<file path="src/rtl/timer_pkg.sv">
// Shared types and constants for the BCD count-down timer and its digit cells.
package timer_pkg;

    typedef logic [3:0] bcd_t;

    localparam bcd_t BCD_MAX       = 4'd9;
    localparam bcd_t SEC_TENS_MAX  = 4'd5;
    localparam bcd_t SEC_TENS_WRAP = 4'd6;

    // A one-tick prescaler still needs a single bit so the compare logic stays uniform.
    function automatic int presc_width(input int ticks);
        return (ticks < 2) ? 1 : $clog2(ticks);
    endfunction

endpackage

</file>
<file path="src/rtl/bcd_down_digit.sv">
// One BCD digit cell: shift-load, saturate, add-with-carry and decrement-with-borrow.
module bcd_down_digit
    import timer_pkg::*;
#(
    parameter bcd_t MAX = BCD_MAX
) (
    input  logic       clk,
    input  logic       clearn,
    input  logic       shift_en,
    input  logic [3:0] shift_in,
    input  logic       sat_en,
    input  logic       add_en,
    input  logic [3:0] add_val,
    input  logic       carry_in,
    input  logic       dec_en,
    input  logic       borrow_in,
    output logic [3:0] digit,
    output logic       borrow_out,
    output logic       carry_out,
    output logic       is_zero
);

    localparam bcd_t WRAP = (MAX == SEC_TENS_MAX) ? SEC_TENS_WRAP : BCD_MAX + 4'd1;

    logic [3:0] digit_q, digit_d;
    logic [4:0] sum;
    logic [4:0] wrapped;

    // borrow_out means "this digit and every digit below it are zero".
    always_comb begin
        sum        = {1'b0, digit_q} + {1'b0, add_val} + {4'b0000, carry_in};
        wrapped    = sum - {1'b0, WRAP};
        carry_out  = add_en && (sum >= {1'b0, WRAP});
        is_zero    = (digit_q == 4'd0);
        borrow_out = borrow_in && is_zero;
        digit_d    = digit_q;
        if (shift_en) begin
            digit_d = shift_in;
        end else if (sat_en) begin
            digit_d = MAX;
        end else if (add_en) begin
            digit_d = carry_out ? wrapped[3:0] : sum[3:0];
        end else if (dec_en && borrow_in) begin
            digit_d = is_zero ? MAX : digit_q - 4'd1;
        end
    end

    always_ff @(posedge clk or negedge clearn) begin
        if (!clearn) begin
            digit_q <= 4'd0;
        end else begin
            digit_q <= digit_d;
        end
    end

    assign digit = digit_q;

endmodule

</file>
<file path="src/rtl/bcd_countdown_timer.sv">
// mm:ss BCD count-down timer with keypad shift entry, one-second prescaler,
// saturating quick-add and a one-cycle done pulse.
module bcd_countdown_timer
    import timer_pkg::*;
#(
    parameter int NUM_MIN_DIGITS   = 2,
    parameter int TICKS_PER_SEC    = 100,
    parameter int ADD_SECONDS_TENS = 3
) (
    input  logic                        clk,
    input  logic                        clearn,
    input  logic                        loadn,
    input  logic                        enable,
    input  logic                        add_pulse,
    input  logic [3:0]                  bcd_input,
    output logic [3:0]                  bcd_output_usec,
    output logic [3:0]                  bcd_output_dsec,
    output logic [4*NUM_MIN_DIGITS-1:0] bcd_output_min,
    output logic                        zero,
    output logic                        running,
    output logic                        done
);

    localparam int            PW         = presc_width(TICKS_PER_SEC);
    localparam logic [PW-1:0] PRESC_LAST = PW'(TICKS_PER_SEC - 1);
    localparam logic [3:0]    ADD_VAL    = 4'(ADD_SECONDS_TENS);

    logic [PW-1:0] presc_q, presc_d;
    logic          done_q, done_d;
    logic          tick, shift_en, add_en, dec_en, sat_en;
    logic          usec_borrow, usec_carry, usec_zero, dsec_zero;
    logic [NUM_MIN_DIGITS:0]   min_borrow, min_carry;
    logic [NUM_MIN_DIGITS-1:0] min_zero;

    // Keypress beats quick-add, which beats the one-second tick.
    always_comb begin
        shift_en = !loadn && (bcd_input <= BCD_MAX);
        add_en   = loadn && add_pulse;
        tick     = enable && !zero && (presc_q == PRESC_LAST);
        dec_en   = loadn && !add_pulse && tick;
        sat_en   = add_en && min_carry[NUM_MIN_DIGITS];
        presc_d  = presc_q;
        if (!loadn) begin
            presc_d = shift_en ? '0 : presc_q;
        end else if (zero) begin
            presc_d = '0;
        end else if (enable) begin
            presc_d = tick ? '0 : presc_q + 1'b1;
        end
        // Only 0:01 can reach 0:00 on a decrement.
        done_d = dec_en && dsec_zero && (&min_zero) && !usec_zero
                 && (bcd_output_usec[3:1] == 3'b000);
    end

    always_ff @(posedge clk or negedge clearn) begin
        if (!clearn) begin
            presc_q <= '0;
            done_q  <= 1'b0;
        end else begin
            presc_q <= presc_d;
            done_q  <= done_d;
        end
    end

    bcd_down_digit #(.MAX(BCD_MAX)) u_usec (
        .clk        (clk),
        .clearn     (clearn),
        .shift_en   (shift_en),
        .shift_in   (bcd_input),
        .sat_en     (sat_en),
        .add_en     (add_en),
        .add_val    (4'd0),
        .carry_in   (1'b0),
        .dec_en     (dec_en),
        .borrow_in  (1'b1),
        .digit      (bcd_output_usec),
        .borrow_out (usec_borrow),
        .carry_out  (usec_carry),
        .is_zero    (usec_zero)
    );

    bcd_down_digit #(.MAX(SEC_TENS_MAX)) u_dsec (
        .clk        (clk),
        .clearn     (clearn),
        .shift_en   (shift_en),
        .shift_in   (bcd_output_usec),
        .sat_en     (sat_en),
        .add_en     (add_en),
        .add_val    (ADD_VAL),
        .carry_in   (usec_carry),
        .dec_en     (dec_en),
        .borrow_in  (usec_borrow),
        .digit      (bcd_output_dsec),
        .borrow_out (min_borrow[0]),
        .carry_out  (min_carry[0]),
        .is_zero    (dsec_zero)
    );

    for (genvar i = 0; i < NUM_MIN_DIGITS; i++) begin : g_min
        logic [3:0] shift_src;
        if (i == 0) begin : g_first
            assign shift_src = bcd_output_dsec;
        end else begin : g_rest
            assign shift_src = bcd_output_min[4*(i-1) +: 4];
        end

        bcd_down_digit #(.MAX(BCD_MAX)) u_min (
            .clk        (clk),
            .clearn     (clearn),
            .shift_en   (shift_en),
            .shift_in   (shift_src),
            .sat_en     (sat_en),
            .add_en     (add_en),
            .add_val    (4'd0),
            .carry_in   (min_carry[i]),
            .dec_en     (dec_en),
            .borrow_in  (min_borrow[i]),
            .digit      (bcd_output_min[4*i +: 4]),
            .borrow_out (min_borrow[i+1]),
            .carry_out  (min_carry[i+1]),
            .is_zero    (min_zero[i])
        );
    end

    assign zero    = min_borrow[NUM_MIN_DIGITS];
    assign running = enable && !zero;
    assign done    = done_q;

endmodule

</file>
<file path="config.mk">
export PLATFORM = ihp-sg13g2
export DESIGN_NAME = bcd_countdown_timer
export DESIGN_NICKNAME = d
export VERILOG_FILES = /design/src/rtl/timer_pkg.sv /design/src/rtl/bcd_down_digit.sv /design/src/rtl/bcd_countdown_timer.sv
export SDC_FILE = /design/constraint.sdc
export NUM_CORES = 1
export LEC_CHECK = 0
export BUFFER_PORTS_ARGS = -buffer_cell sg13g2_buf_2
export CORE_UTILIZATION = 25
export DETAILED_ROUTE_END_ITERATION = 8
export PLACE_DENSITY_LB_ADDON = 0.05
export SLEW_MARGIN = 10
export SYNTH_ARGS = -nofsm -noshare
export SYNTH_HDL_FRONTEND = slang
export SYNTH_SLANG_ARGS = --single-unit
</file>
<file path="constraint.sdc">
create_clock -name clk -period 2.4 [get_ports clk]
set_input_delay 0.24 -clock clk [delete_from_list [all_inputs] [get_ports clk]]
set_output_delay 0.24 -clock clk [all_outputs]
set_load 0.02 [all_outputs]
</file>
### Yosys cells after proc, flatten, opt, wreduce, memory -nomap -nowiden

Index checks and enable logic that the tools add are counted.

* register bits after elaboration: 24
* input bits: 9
* logic and storage cells: 94

* $add $sub $neg: 13
* $lt $le $gt $ge: 5
* equal/unequal tests: 3
* muxes and demuxes: 29
* reductions and logical operators: 38

Operators with widths (number)
* two-way mux 4 bit: 24
* two-way mux 7 bit: 5
* logical AND 1 bit: 21
* logical NOT 4 bit: 4
* nonzero test 4 bit: 4
* subtractor 4 x 1 -> 4 bit (second input constant): 4
* subtractor 4 bit (second input constant): 3
* adder 4 x 1 -> 5 bit: 2
* >= comparator 5 x 4 -> 1 bit (second input constant): 2
* adder 7 x 1 -> 7 bit (second input constant): 1
* == test 7 bit (second input constant): 1
* AND reduction 2 bit: 3
* adder 4 x 2 -> 5 bit (second input constant): 1
* adder 5 x 1 -> 5 bit: 1
* >= comparator 5 x 3 -> 1 bit (second input constant): 1
* >= comparator 4 bit (second input constant): 1
* less-or-equal comparator 4 bit (second input constant): 1
* logical NOT 1 bit: 4
* inequality test 4 x 2 -> 1 bit (second input constant): 1
* subtractor 4 x 3 -> 4 bit (second input constant): 1
* logical NOT 3 bit: 1
* inequality test 3 x 1 -> 1 bit (second input constant): 1
* nonzero test 2 bit: 1

### Longest topological paths before layout

Gate-level depths: netlist (run 1).

* depth after elaboration: 15
* mapped depth: 8
* gate-level depth less buffers: 7

### By module

A second synthesis (run 1) with hierarchy kept.

* cells, all modules: 401
* area, all modules: 5174.1 sq um

Modules (own cells, without submodules)
* bcd_down_digit (g_min[0].u_min ...): instances 3, cells an instance 85, area each 1090.3 sq um, sequential area each 196.0 sq um
* bcd_down_digit (u_dsec): instances 1, cells an instance 82, area each 965.1 sq um, sequential area each 196.0 sq um
* bcd_countdown_timer: instances 1, cells an instance 64, area each 938.0 sq um, sequential area each 391.9 sq um

### Worst setup path before layout (run 1)

No wires, ideal clock.

* path type: flip-flop to flip-flop
* from: register u_dsec.digit_q[0], in the netlist u_dsec.digit[0]
* to: register presc_q[6]
* data arrival time: 1.489 ns
* data required time: 2.280 ns
* slack: 0.791 ns
* cell stages (with the launch flop): 8
* buffers on the path: 1
* period minus slack after synthesis: 1.609 ns
* cell sequence: dfrbpq_1 -> buf_16 -> nor4_2 -> nand4_1 -> a221oi_1 -> nand4_1 -> xor2_1 -> nor2_2

* cells in the longest elaborated chain, start to end: 11
* elaborated cells between the ends (all ways): 13
* classes of those cells: eq/ne: 1; mux: 4; reduce/logical: 8

Ends and longest elaborated chain
* start: declaration: line bcd_down_digit.sv:25 `logic [3:0] digit_q, digit_d;`
* start signal: assignment: line bcd_down_digit.sv:52 `digit_q <= digit_d;`
* logical NOT 4 bit (*): line bcd_down_digit.sv:34 `is_zero = (digit_q == 4'd0);`
* logical AND 1 bit (*) (3 in a row): line bcd_down_digit.sv:35 `borrow_out = borrow_in && is_zero;`
* logical NOT 1 bit: line bcd_countdown_timer.sv:39 `tick = enable && !zero && (presc_q == PRESC_LAST);`
* logical AND 1 bit (2 in a row): line bcd_countdown_timer.sv:39
* two-way mux 7 bit: line bcd_countdown_timer.sv:48 `presc_d = tick ? '0 : presc_q + 1'b1;`
* two-way mux 7 bit: line bcd_countdown_timer.sv:47 `end else if (enable) begin`
* two-way mux 7 bit: line bcd_countdown_timer.sv:45 `end else if (zero) begin`
* two-way mux 7 bit: line bcd_countdown_timer.sv:43 `if (!loadn) begin`
* end signal: assignment: line bcd_countdown_timer.sv:60 `presc_q <= presc_d;`
* end: declaration: line bcd_countdown_timer.sv:28 `logic [PW-1:0] presc_q, presc_d;`

Mark *: on every way between the ends. The rest lies on a longest branch, timed or not. The select of a mux whose other input is x is not followed.
A chain may end at the register's enable or synchronous reset.

### Worst setup path in the final report (run 1)

* from: register g_min[1].u_min.digit_q[1]
* to: register u_usec.digit_q[3], in the netlist u_usec.digit[3]

* cells in the longest elaborated chain, start to end: 8
* elaborated cells between the ends (all ways): 15
* classes of those cells: add/sub: 1; order compare: 1; eq/ne: 1; mux: 2; reduce/logical: 10

Ends and longest elaborated chain (line)
* start: declaration: bcd_down_digit.sv:25
* start signal: assignment: bcd_down_digit.sv:52
* parallel branches: the longest is 8 deep, another holds adder 4 x 1 -> 5 bit
* end signal: assignment: bcd_down_digit.sv:52
* end: declaration: bcd_down_digit.sv:25

Parallel ways; which one is timed is not known.

==> flow_summary_export.csv, run 1 <==
group,metric,value,unit
min_path,hp-class,"input port to flop",
placed_design,dp_hpwl,7.748,mm
logic_synthesis,syn_inst,288,
worst_setup_path,critPathKind,"flop to flop",
logic_synthesis,synth_seq_area_share,0.3096,
logic_synthesis,synth-simple-area-share,0.3283,
die,die_w,158.3,um
clock_tree,cts_tree,"done",
min_path,min_from,"bcd_input[1]",
clock_tree,cts_hold_buf,0,
worst_setup_path,cp-start-kind,"flop",
route,dr_wl_metal3,4.489,mm
sta,skew,0.01437,ns
grt,overflow,0,
placed_design,dp_slack,0.7341,ns
clock_tree,postCtsSetupBuffers,0,
logic_synthesis,yosys.area.top_type_share,0.3096,
placed_design,place_congestion,0.4860,
route,metal4_length,170,um
min_path,hold_depth,3,
sta,rsz0062_at_grt,"no",
sta,drv_fanout,0,
clock_tree,post_cts_resized,0,
pwr,p_leak,680.1,nW
sta,period_needed,1.699,ns
logic_synthesis,synthMuxAreaShare,0.01911,
sta,slew_headroom,0.8475,
die,num_rows,32,
die,start_util,0.2555,
sta,hold_violations,0,
logic_synthesis,synthTopCellsByCount,"o21ai_1, nand2_1, dfrbpq_1",
die,fp.dieH,158.3,um
final_layout,insertedDiodeCount,0,
clock_tree,htreeDepth,2,
final_layout,area_growth,7.549,%
sta,fin_crit_sh,0.7079,
route,drt-vias-per-instance,6.703,
logic_synthesis,netlist_area,3798,um^2
grt,grt_pass1_vias,2342,
worst_setup_path,worstPathRequired,2.47,ns
logic_synthesis,synthFlopType,"dfrbpq_1",
route,wl_per_cell,29.69,um
die,coreArea,14860,um^2
pwr,power_density,482.1,nW/um^2
final_layout,fillers,1064,
grt,grt_max_degree,9,
placed_design,portBuffers,27,
logic_synthesis,yosys.area.top_type,"dfrbpq_1",
sta,fmax,588.6,MHz
worst_setup_path,critPathMaxFanout,7,
clock_tree,clk_latency,0.21,ns
logic_synthesis,post-synth-top-count-cell,"o21ai_1",
clock_tree,cts.clk_slew.worst_paths,0.04,ns
logic_synthesis,syn_nets,297,
logic_synthesis,synth.area.top_cells,"dfrbpq_1, o21ai_1, nand2_1, a21oi_1, nor2_1",
sta,setup_slack,0.7010,ns
clock_tree,cts_num_sinks,24,
outcome,outcome,"finished, final reports clean",
logic_synthesis,synth_compound_gate_area_share,0.2312,
logic_synthesis,ys_ff_latch,24,
grt,grt_usage,0.05527,
logic_synthesis,synthXorXnorAreaFrac,0.03058,
clock_tree,clk_path_buf_depth,2,
sta,setup_viol,0,
worst_setup_path,critPathArrivalTime,1.77,ns
sta,worstMarginPinSlew,0.3825,ns
worst_setup_path,crit_path_end_kind,"flop",
sta,setup_tns,0,ns
logic_synthesis,yosys_warnings,1,
route,vias,2212,
grt,grt_pass1_wl,15.60,mm
run,cap_violations,0,
die,num_tap_cells,0,
pwr,finalPower,1.969,mW
final_layout,fin_nets,341,
logic_synthesis,synth_comb_area_leader,"simple AND/OR/NAND/NOR gates",
sta,finalMaxSlewViolations,0,
worst_setup_path,r2r-end,"u_usec.digit[3]$_DFFE_PN0P_",
clock_tree,cts_made_buffers,5,
worst_setup_path,reg2reg_depth,8,
min_path,hold_end,"u_usec.digit[1]$_DFFE_PN0P_",
route,first_pass_iters,4,
route,wirelength_metal2,5.123,mm
worst_setup_path,r2r_slack,0.70,ns
clock_tree,cts_root_buffer,"buf_4",
placed_design,dp_cells,325,
worst_setup_path,reg2reg_from,"g_min[1].u_min.digit[1]$_DFFE_PN0P_",
die,ios,28,
route,postRouteAntennaNets,0,
grt,antenna_found_initial,0,
pwr,ir_worst_vdd,2.533,mV
final_layout,final_layout_size_suffix_gt1_frac,0.1182,
route,drt_iter0_drc,106,
logic_synthesis,yosysUniqueCellTypes,31,
route,routed_wl,9.798,mm
final_layout,final_cells,330,
route,drcViolationCount,0,
logic_synthesis,avgSynthCellArea,13.19,um^2
die,die_area,25040,um^2
[worst max-delay path: stages, from the launching register on]
cell,delay [ns]
dfrbpq_1,0.25
nor4_2,0.26
nand4_1,0.15
buf_1,0.16
inv_1,0.12
nor4_1,0.12
nor4_1,0.31
o21ai_1,0.14
o21ai_1,0.06
[cell families (layout without fill, tap and decap cells)]
group                     count (synthesis)  in the layout
xor gates and xnor gates                  8              8
buffers and inverters                    32             74
DFF                                      24             24
and+or+nand+nor                         134            134
muxes                                     4              4
AOI/OAI and AO/OA                        86             86
[final cells by class]
type                            instances  area, um^2  share of cell area
Inverter                               16       87.09             0.02132
Multi-Input combinational cell        232        2313              0.5664
Sequential cell                        24        1176              0.2879
Clock buffer                            5       72.58             0.01777
Timing Repair Buffer                   53       435.5              0.1066
[metal layers]
| layer | share of wire | vias up | global-route usage |
|---|---|---|---|
| Metal1 | - | 1132 | - |
| Metal2 | 0.52 | 1033 | 0.1343 |
| Metal3 | 0.46 | 45 | 0.09090 |
| Metal4 | 0.017 | 2 | 0.0005498 |
| Metal5 | 0.0014 | - | 0 |
[placed cells by master (no fill, tap or decap), types with 2 or more instances in the layout]
master and n:
nor4_1 9, a221oi_1 8, nor4_2 4, nand4_1 5, xnor2_1 4, nand3b_1 3
buf_1 25, a22oi_1 10, nand3_1 8, or4_1 3, nor2b_1 6, nand2b_1 11
nand2_1 30, mux2_1 4, buf_4 5, and4_1 2, buf_2 28, nor3_1 8
and2_1 11, nor2_1 23, a21oi_1 19, inv_1 16, a21o_1 10, xor2_1 4
o21ai_1 39, dfrbpq_1 24, or2_1 8
[metrics by stage]
| step | instance area (um^2) | hold WS, ns | utilization |
|---|---|---|---|
| 3_3_place_gp | 4012 | 0.3439 | 0.2699 |
| 6_report | 4084 | 0.2233 | 0.2748 |
| 5_1_grt | 4084 | 0.2155 | 0.2748 |
| 4_1_cts | 4084 | 0.2131 | 0.2748 |
| 3_5_place_dp | 4012 | 0.3361 | 0.2699 |
| 2_1_floorplan | 3798 | 0.3058 | - |
[flip-flops by register name, summed over array words and instances (netlist names)]
register,flops
presc_q,7
u_dsec.digit,4
g_min.u_min.digit,8
u_usec.digit,4
done,1
[how the worst max path moves through the flow]
stage / from / endpoint / depth (start not counted)
6_report: g_min[1].u_min.digit[1]$_DFFE_PN0P_ / u_usec.digit[3]$_DFFE_PN0P_ / 8
5_1_grt: g_min[1].u_min.digit[1]$_DFFE_PN0P_ / u_usec.digit[3]$_DFFE_PN0P_ / 8
4_1_cts: g_min[1].u_min.digit[1]$_DFFE_PN0P_ / presc_q[6]$_DFFE_PN0P_ / 7
3_5_place_dp: g_min[1].u_min.digit[1]$_DFFE_PN0P_ / presc_q[6]$_DFFE_PN0P_ / 7
3_3_place_gp: g_min[1].u_min.digit[1]$_DFFE_PN0P_ / u_usec.digit[3]$_DFFE_PN0P_ / 8
2_1_floorplan: u_dsec.digit[0]$_DFFE_PN0P_ / presc_q[6]$_DFFE_PN0P_ / 7
[power breakdown]
| group | switching (mW) | internal (mW) |
|---|---|---|
| clock | 0.0966 | 0.0772 |
| combinational | 0.579 | 0.372 |
| sequential | 0.127 | 0.717 |
Power figures use the tool's default switching activity.
==> inputs of run 2 (changes only) <==
==> constraint.sdc (replaced) <==
create_clock -name clk -period 1.5 [get_ports clk]
set_input_delay 0.15 -clock clk [delete_from_list [all_inputs] [get_ports clk]]
set_output_delay 0.15 -clock clk [all_outputs]
set_load 0.02 [all_outputs]
==> flow_summary_export.csv, run 2 (same netlist as run 1, synthesis figures left out) <==
group,metric,value,unit
route,drt-vias-per-instance,6.160,
worst_setup_path,r2r-end,"presc_q[6]$_DFFE_PN0P_",
worst_setup_path,reg2reg_from,"u_usec.digit[2]$_DFFE_PN0P_",
die,start_util,0.2555,
placed_design,dp_hpwl,8.560,mm
grt,grt_pass1_wl,15.93,mm
clock_tree,htreeDepth,2,
worst_setup_path,cp-start-kind,"flop",
sta,worstMarginPinSlew,0.2464,ns
die,num_rows,32,
final_layout,mostFrequentLayoutCell,"buf_1",
clock_tree,cts_root_buffer,"buf_4",
final_layout,layout_common_cells,"buf_1, o21ai_1, buf_2, nand2_1, nor2_1",
worst_setup_path,worstPathRequired,1.58,ns
route,routed_wl,10.44,mm
sta,setup_slack,0.07919,ns
sta,setup_tns,0,ns
final_layout,largest_register_ffs,8,
worst_setup_path,cpPeakStageDelay,0.21,ns
pwr,p_leak,648.4,nW
clock_tree,clk_path_buf_depth,2,
clock_tree,cts_hold_buf,0,
route,first_pass_iters,4,
final_layout,area_growth,21.98,%
sta,hold_violations,0,
die,num_tap_cells,0,
route,postRouteAntennaNets,0,
worst_setup_path,critPathMaxFanout,6,
final_layout,final_layout_size_suffix_gt1_frac,0.1598,
clock_tree,clk_latency,0.19,ns
worst_setup_path,cp_num_buf_inv,3,
route,wl_per_cell,26.90,um
outcome,outcome,"finished, final reports clean",
die,fp.dieH,158.3,um
min_path,hp-class,"input port to flop",
clock_tree,cts.clk_slew.worst_paths,0.05,ns
worst_setup_path,r2r_slack,0.08,ns
clock_tree,cts_num_sinks,24,
sta,skew,0.004001,ns
route,drt_iter0_drc,126,
min_path,hold_depth,3,
final_layout,insertedDiodeCount,0,
placed_design,place_congestion,0.4754,
sta,period_needed,1.421,ns
pwr,ir_worst_vdd,7.180,mV
final_layout,fin_nets,396,
sta,fin_crit_sh,0.9472,
route,vias,2390,
placed_design,dp_cells,368,
sta,drv_fanout,0,
die,die_area,25040,um^2
worst_setup_path,path_cells,"buf_8 > nor4_2 > nand4_1 > buf_2 > a221oi_1 > buf_2 > nand4_1 > xor2_1 > nor2_2",
worst_setup_path,crit_path_end_kind,"flop",
die,ios,28,
clock_tree,cts_made_buffers,5,
placed_design,portBuffers,27,
grt,grt_usage,0.05705,
worst_setup_path,cpMaxStageDelayCell,"dfrbpq_2",
pwr,power_density,756.2,nW/um^2
min_path,min_from,"bcd_input[1]",
grt,grt_pass1_vias,2440,
grt,overflow,0,
sta,fmax,703.8,MHz
final_layout,utilization,0.3116,
worst_setup_path,critPathArrivalTime,1.50,ns
worst_setup_path,cpLargestDelayFamily,"simple AND/OR/NAND/NOR gates",
final_layout,final_cells,388,
route,drcViolationCount,0,
run,cap_violations,0,
die,coreArea,14860,um^2
sta,rsz0062_at_grt,"yes",
sta,finalMaxSlewViolations,0,
sta,slew_headroom,0.9017,
grt,grt_max_degree,9,
grt,antenna_found_initial,0,
min_path,hold_end,"u_usec.digit[1]$_DFFE_PN0P_",
placed_design,dp_slack,0.02999,ns
sta,setup_viol,0,
worst_setup_path,reg2reg_depth,9,
clock_tree,cts_tree,"done",
die,die_w,158.3,um
worst_setup_path,critPathKind,"flop to flop",
[run 2: changes by cell type in the layout (fill, tap and decap cells not counted)]
cell      before  now
buf_1         25   73
inv_2          0    1
buf_8          0    3
dfrbpq_2       0    8
inv_1         16   15
dfrbpq_1      24   16
buf_4          5    6
nor4_1         9    5
buf_2         28   34
nor4_2         4    8
[run 2: area by class of cell]
| cell class | instances | area [um^2] |
|---|---|---|
| Inverter | 16 | 88.91 |
| Multi-Input combinational cell | 232 | 2357 |
| Timing Repair Buffer | 108 | 901.8 |
| Clock buffer | 8 | 94.35 |
| Sequential cell | 24 | 1190 |
| Fill cell | 1053 | 10230 |
[run 2: worst max path at each step]
stage / slack [ns] / end / cells past startpoint / startpoint
final: 0.08 / presc_q[6]$_DFFE_PN0P_ / 9 / u_usec.digit[2]$_DFFE_PN0P_
after global routing: -0.07 / presc_q[5]$_DFFE_PN0P_ / 9 / u_usec.digit[2]$_DFFE_PN0P_
after CTS: 0.02 / presc_q[6]$_DFFE_PN0P_ / 9 / u_usec.digit[1]$_DFFE_PN0P_
after detailed placement: 0.03 / presc_q[6]$_DFFE_PN0P_ / 9 / u_usec.digit[1]$_DFFE_PN0P_
after global placement: 0.06 / presc_q[6]$_DFFE_PN0P_ / 8 / u_dsec.digit[1]$_DFFE_PN0P_
after floorplan: -0.06 / presc_q[6]$_DFFE_PN0P_ / 7 / u_dsec.digit[0]$_DFFE_PN0P_
[run 2: power by group]
| part | switching, mW | total, mW | internal, mW |
|---|---|---|---|
| clock network | 0.153 | 0.299 | 0.146 |
| logic | 1.13 | 1.93 | 0.804 |
| registers | 0.109 | 1.27 | 1.16 |
[run 2: worst min-delay path, delay by kind of cell]
family | cells | cell delay [ns]
AO/OA/AOI/OAI | 1 | 0.04
AND/OR/NAND/NOR | 1 | 0.03
buffers and inverters | 1 | 0.06
[run 2: routing by layer]
layer / track usage / routed length, um / part of all wire / up-vias
Metal3: 0.09590 / 4804 / 0.46 / 29
Metal5: 0 / 0 / 0 / -
Metal2: 0.1365 / 5462 / 0.52 / 1118
Metal4: 0 / 171 / 0.016 / 0
Metal1: - / - / - / 1243
[run 2: stage by stage]
step	power (mW)	hold slack [ns]	cell area [um^2]
finish	3.503	0.1272	4632
global route	3.788	0.1225	4632
CTS	3.442	0.1162	4469
detailed placement	3.139	0.3272	4375
global placement	3.183	0.3271	4375
floorplan	2.511	0.2470	3814
[run 2: timing repair]
item | CTS | global route
endpoints found under the setup margin | 0 | 11
resized for setup | 0 | 14
setup buffers | 0 | 12
==> inputs of run 3 (changes only) <==
--- a/config.mk
+++ b/config.mk
@@ -6,6 +6,7 @@
 export NUM_CORES = 1
 export LEC_CHECK = 0
 export BUFFER_PORTS_ARGS = -buffer_cell sg13g2_buf_2
+export CORE_ASPECT_RATIO = 1.4
 export CORE_UTILIZATION = 25
 export DETAILED_ROUTE_END_ITERATION = 8
 export PLACE_DENSITY_LB_ADDON = 0.05
==> flow_summary_export.csv, run 3 (same netlist as run 1, synthesis figures left out) <==
group,metric,value,unit
clock_tree,cts_tree,"done",
pwr,ir_worst_vdd,6.935,mV
clock_tree,cts_made_buffers,5,
sta,skew,0.003098,ns
route,wirelength_metal2,5.968,mm
pwr,p_int,2.120,mW
worst_setup_path,cpPeakStageDelay,0.21,ns
die,fp.dieH,180.8,um
sta,slew_headroom,0.8832,
min_path,hp-class,"input port to flop",
worst_setup_path,endpoint,"u_dsec.digit[3]$_DFFE_PN0P_",
die,ios,28,
grt,grt_usage,0.06055,
route,routed_wl,11.12,mm
final_layout,fillers,1081,
worst_setup_path,cpMaxStageDelayCell,"dfrbpq_1",
sta,worstMarginPinSlew,0.2929,ns
final_layout,insertedDiodeCount,0,
worst_setup_path,critPathArrivalTime,1.41,ns
sta,finalMaxSlewViolations,0,
route,dr_wl_metal3,4.453,mm
final_layout,post-route-cell-area,4463,um^2
final_layout,layout_common_cells,"buf_1, o21ai_1, buf_2, nand2_1, nor2_1",
worst_setup_path,path_cells,"or2_1 > a221oi_1 > buf_2 > o21ai_1 > buf_2 > buf_1 > nor4_1 > o21ai_1 > o21ai_1",
grt,grt_pass1_vias,2385,
outcome,outcome,"finished, final reports clean",
sta,fin_crit_sh,0.9272,
die,die_w,139.2,um
pwr,p_sw_frac,0.3956,
pwr,p_leak,655.7,nW
die,num_tap_cells,0,
worst_setup_path,reg2reg_from,"u_usec.digit[2]$_DFFE_PN0P_",
route,metal4_length,702,um
final_layout,final_layout_size_suffix_gt1_frac,0.1599,
worst_setup_path,startpoint,"u_usec.digit[2]$_DFFE_PN0P_",
final_layout,fin_nets,377,
route,drcViolationCount,0,
pwr,pwr-share-comb,0.497,
worst_setup_path,crit_path_end_kind,"flop",
clock_tree,cts_root_buffer,"buf_8",
final_layout,mostFrequentLayoutCell,"buf_1",
clock_tree,clk_path_buf_depth,2,
route,drt-vias-per-instance,6.545,
clock_tree,cts.clk_slew.worst_paths,0.03,ns
clock_tree,cts_num_sinks,24,
final_layout,largest_register_ffs,8,
sta,drv_fanout,0,
pwr,p_switching,1.388,mW
die,num_rows,38,
placed_design,portBuffers,27,
placed_design,place_area,4240,um^2
run,cap_violations,0,
final_layout,area_growth,17.53,%
worst_setup_path,worstPathRequired,1.52,ns
worst_setup_path,critPathKind,"flop to flop",
die,start_util,0.2550,
worst_setup_path,critPathMaxFanout,4,
worst_setup_path,r2r-end,"u_dsec.digit[3]$_DFFE_PN0P_",
worst_setup_path,crit_top_cell,"o21ai_1",
clock_tree,clk_latency,0.15,ns
sta,holdWs,0.1938,ns
placed_design,place_congestion,0.4704,
sta,setup_viol,0,
pwr,power_frac_clock,0.131,
sta,period_needed,1.391,ns
route,drt_iter0_drc,162,
pwr,pwr-share-seq,0.372,
sta,rsz0062_at_grt,"yes",
grt,overflow,0,
grt,grt_pass1_wl,16.96,mm
sta,fmax,719.0,MHz
worst_setup_path,cp-start-kind,"flop",
sta,hold_violations,0,
die,die_area,25170,um^2
die,coreArea,14890,um^2
final_layout,multi_input_area,2326,um^2
worst_setup_path,reg2reg_depth,9,
pwr,power_density,786.1,nW/um^2
route,first_pass_iters,6,
route,wl_per_cell,30.15,um
grt,grt_max_degree,9,
final_layout,seqCellArea,1187,um^2
clock_tree,htreeDepth,2,
route,postRouteAntennaNets,0,
worst_setup_path,r2r_slack,0.11,ns
route,vias,2415,
placed_design,dp_hpwl,8.873,mm
grt,antenna_found_initial,0,
-- run 3: layout make-up --
| cell class | count | share of cell area |
|---|---|---|
| multi-input combinational | 232 | 0.5211 |
| sequential | 24 | 0.2659 |
| timing repair buffer | 89 | 0.1618 |
| clock buffer | 8 | 0.03130 |
| inverter | 16 | 0.01992 |
-- run 3: per-stage QoR --
| stage | utilization | worst slack (ns) | power, mW | TNS, ns | cells |
|---|---|---|---|---|---|
| finish | 0.2997 | 0.1093 | 3.509 | 0 | 369 |
| CTS | 0.2953 | 0.03399 | 3.503 | 0 | 364 |
| global route | 0.2997 | -0.006174 | 3.781 | -0.006174 | 369 |
| global placement | 0.2847 | -0.04646 | 3.066 | -0.1395 | 354 |
| detailed placement | 0.2847 | -0.03322 | 3.033 | -0.06751 | 354 |
| floorplan | - | -0.05999 | 2.511 | -0.1115 | 288 |
-- run 3: what timing repair did --
| item | CTS | global route |
|---|---|---|
| setup endpoints to repair | 4 | 16 |
| resized for setup | 0 | 9 |
| setup buffers | 2 | 5 |
| pin swaps | 1 | 4 |
| hold buffers | 0 | 0 |
-- run 3: power by group through the flow --
stage               Sequential [mW]  Combinational [mW]  Clock [mW]
global route                   1.33                1.96       0.491
finish                         1.31                1.74       0.461
global placement               1.31                1.76           0
detailed placement             1.31                1.73           0
CTS                            1.30                1.74       0.468
floorplan                      1.42                1.09           0
-- run 3: worst min path at each step --
stage / end / start / slack [ns] / depth (start not counted)
5_1_grt: u_usec.digit[2]$_DFFE_PN0P_ / bcd_input[2] / 0.21 / 3
2_1_floorplan: done$_DFF_PN0_ / clearn / 0.25 / 0
4_1_cts: u_usec.digit[2]$_DFFE_PN0P_ / bcd_input[2] / 0.19 / 3
3_5_place_dp: u_usec.digit[2]$_DFFE_PN0P_ / bcd_input[2] / 0.35 / 3
6_report: u_usec.digit[0]$_DFFE_PN0P_ / bcd_input[0] / 0.19 / 3
3_3_place_gp: presc_q[4]$_DFFE_PN0P_ / presc_q[4]$_DFFE_PN0P_ / 0.36 / 2
-- run 3: layer usage --
metal | vias to the layer above | track usage | share of wire
Metal1 | 1213 | - | -
Metal2 | 1117 | 0.1675 | 0.54
Metal3 | 85 | 0.08466 | 0.40
Metal4 | 0 | 0 | 0.063
Metal5 | - | 0 | 0
-- run 3: critical path: cells and delay by family (launching register included) --
family / cells / cell delay (ns)
AOI/OAI and AO/OA: 4 / 0.39
buffers and inverters: 3 / 0.31
and+or+nand+nor: 2 / 0.36
DFF: 1 / 0.21
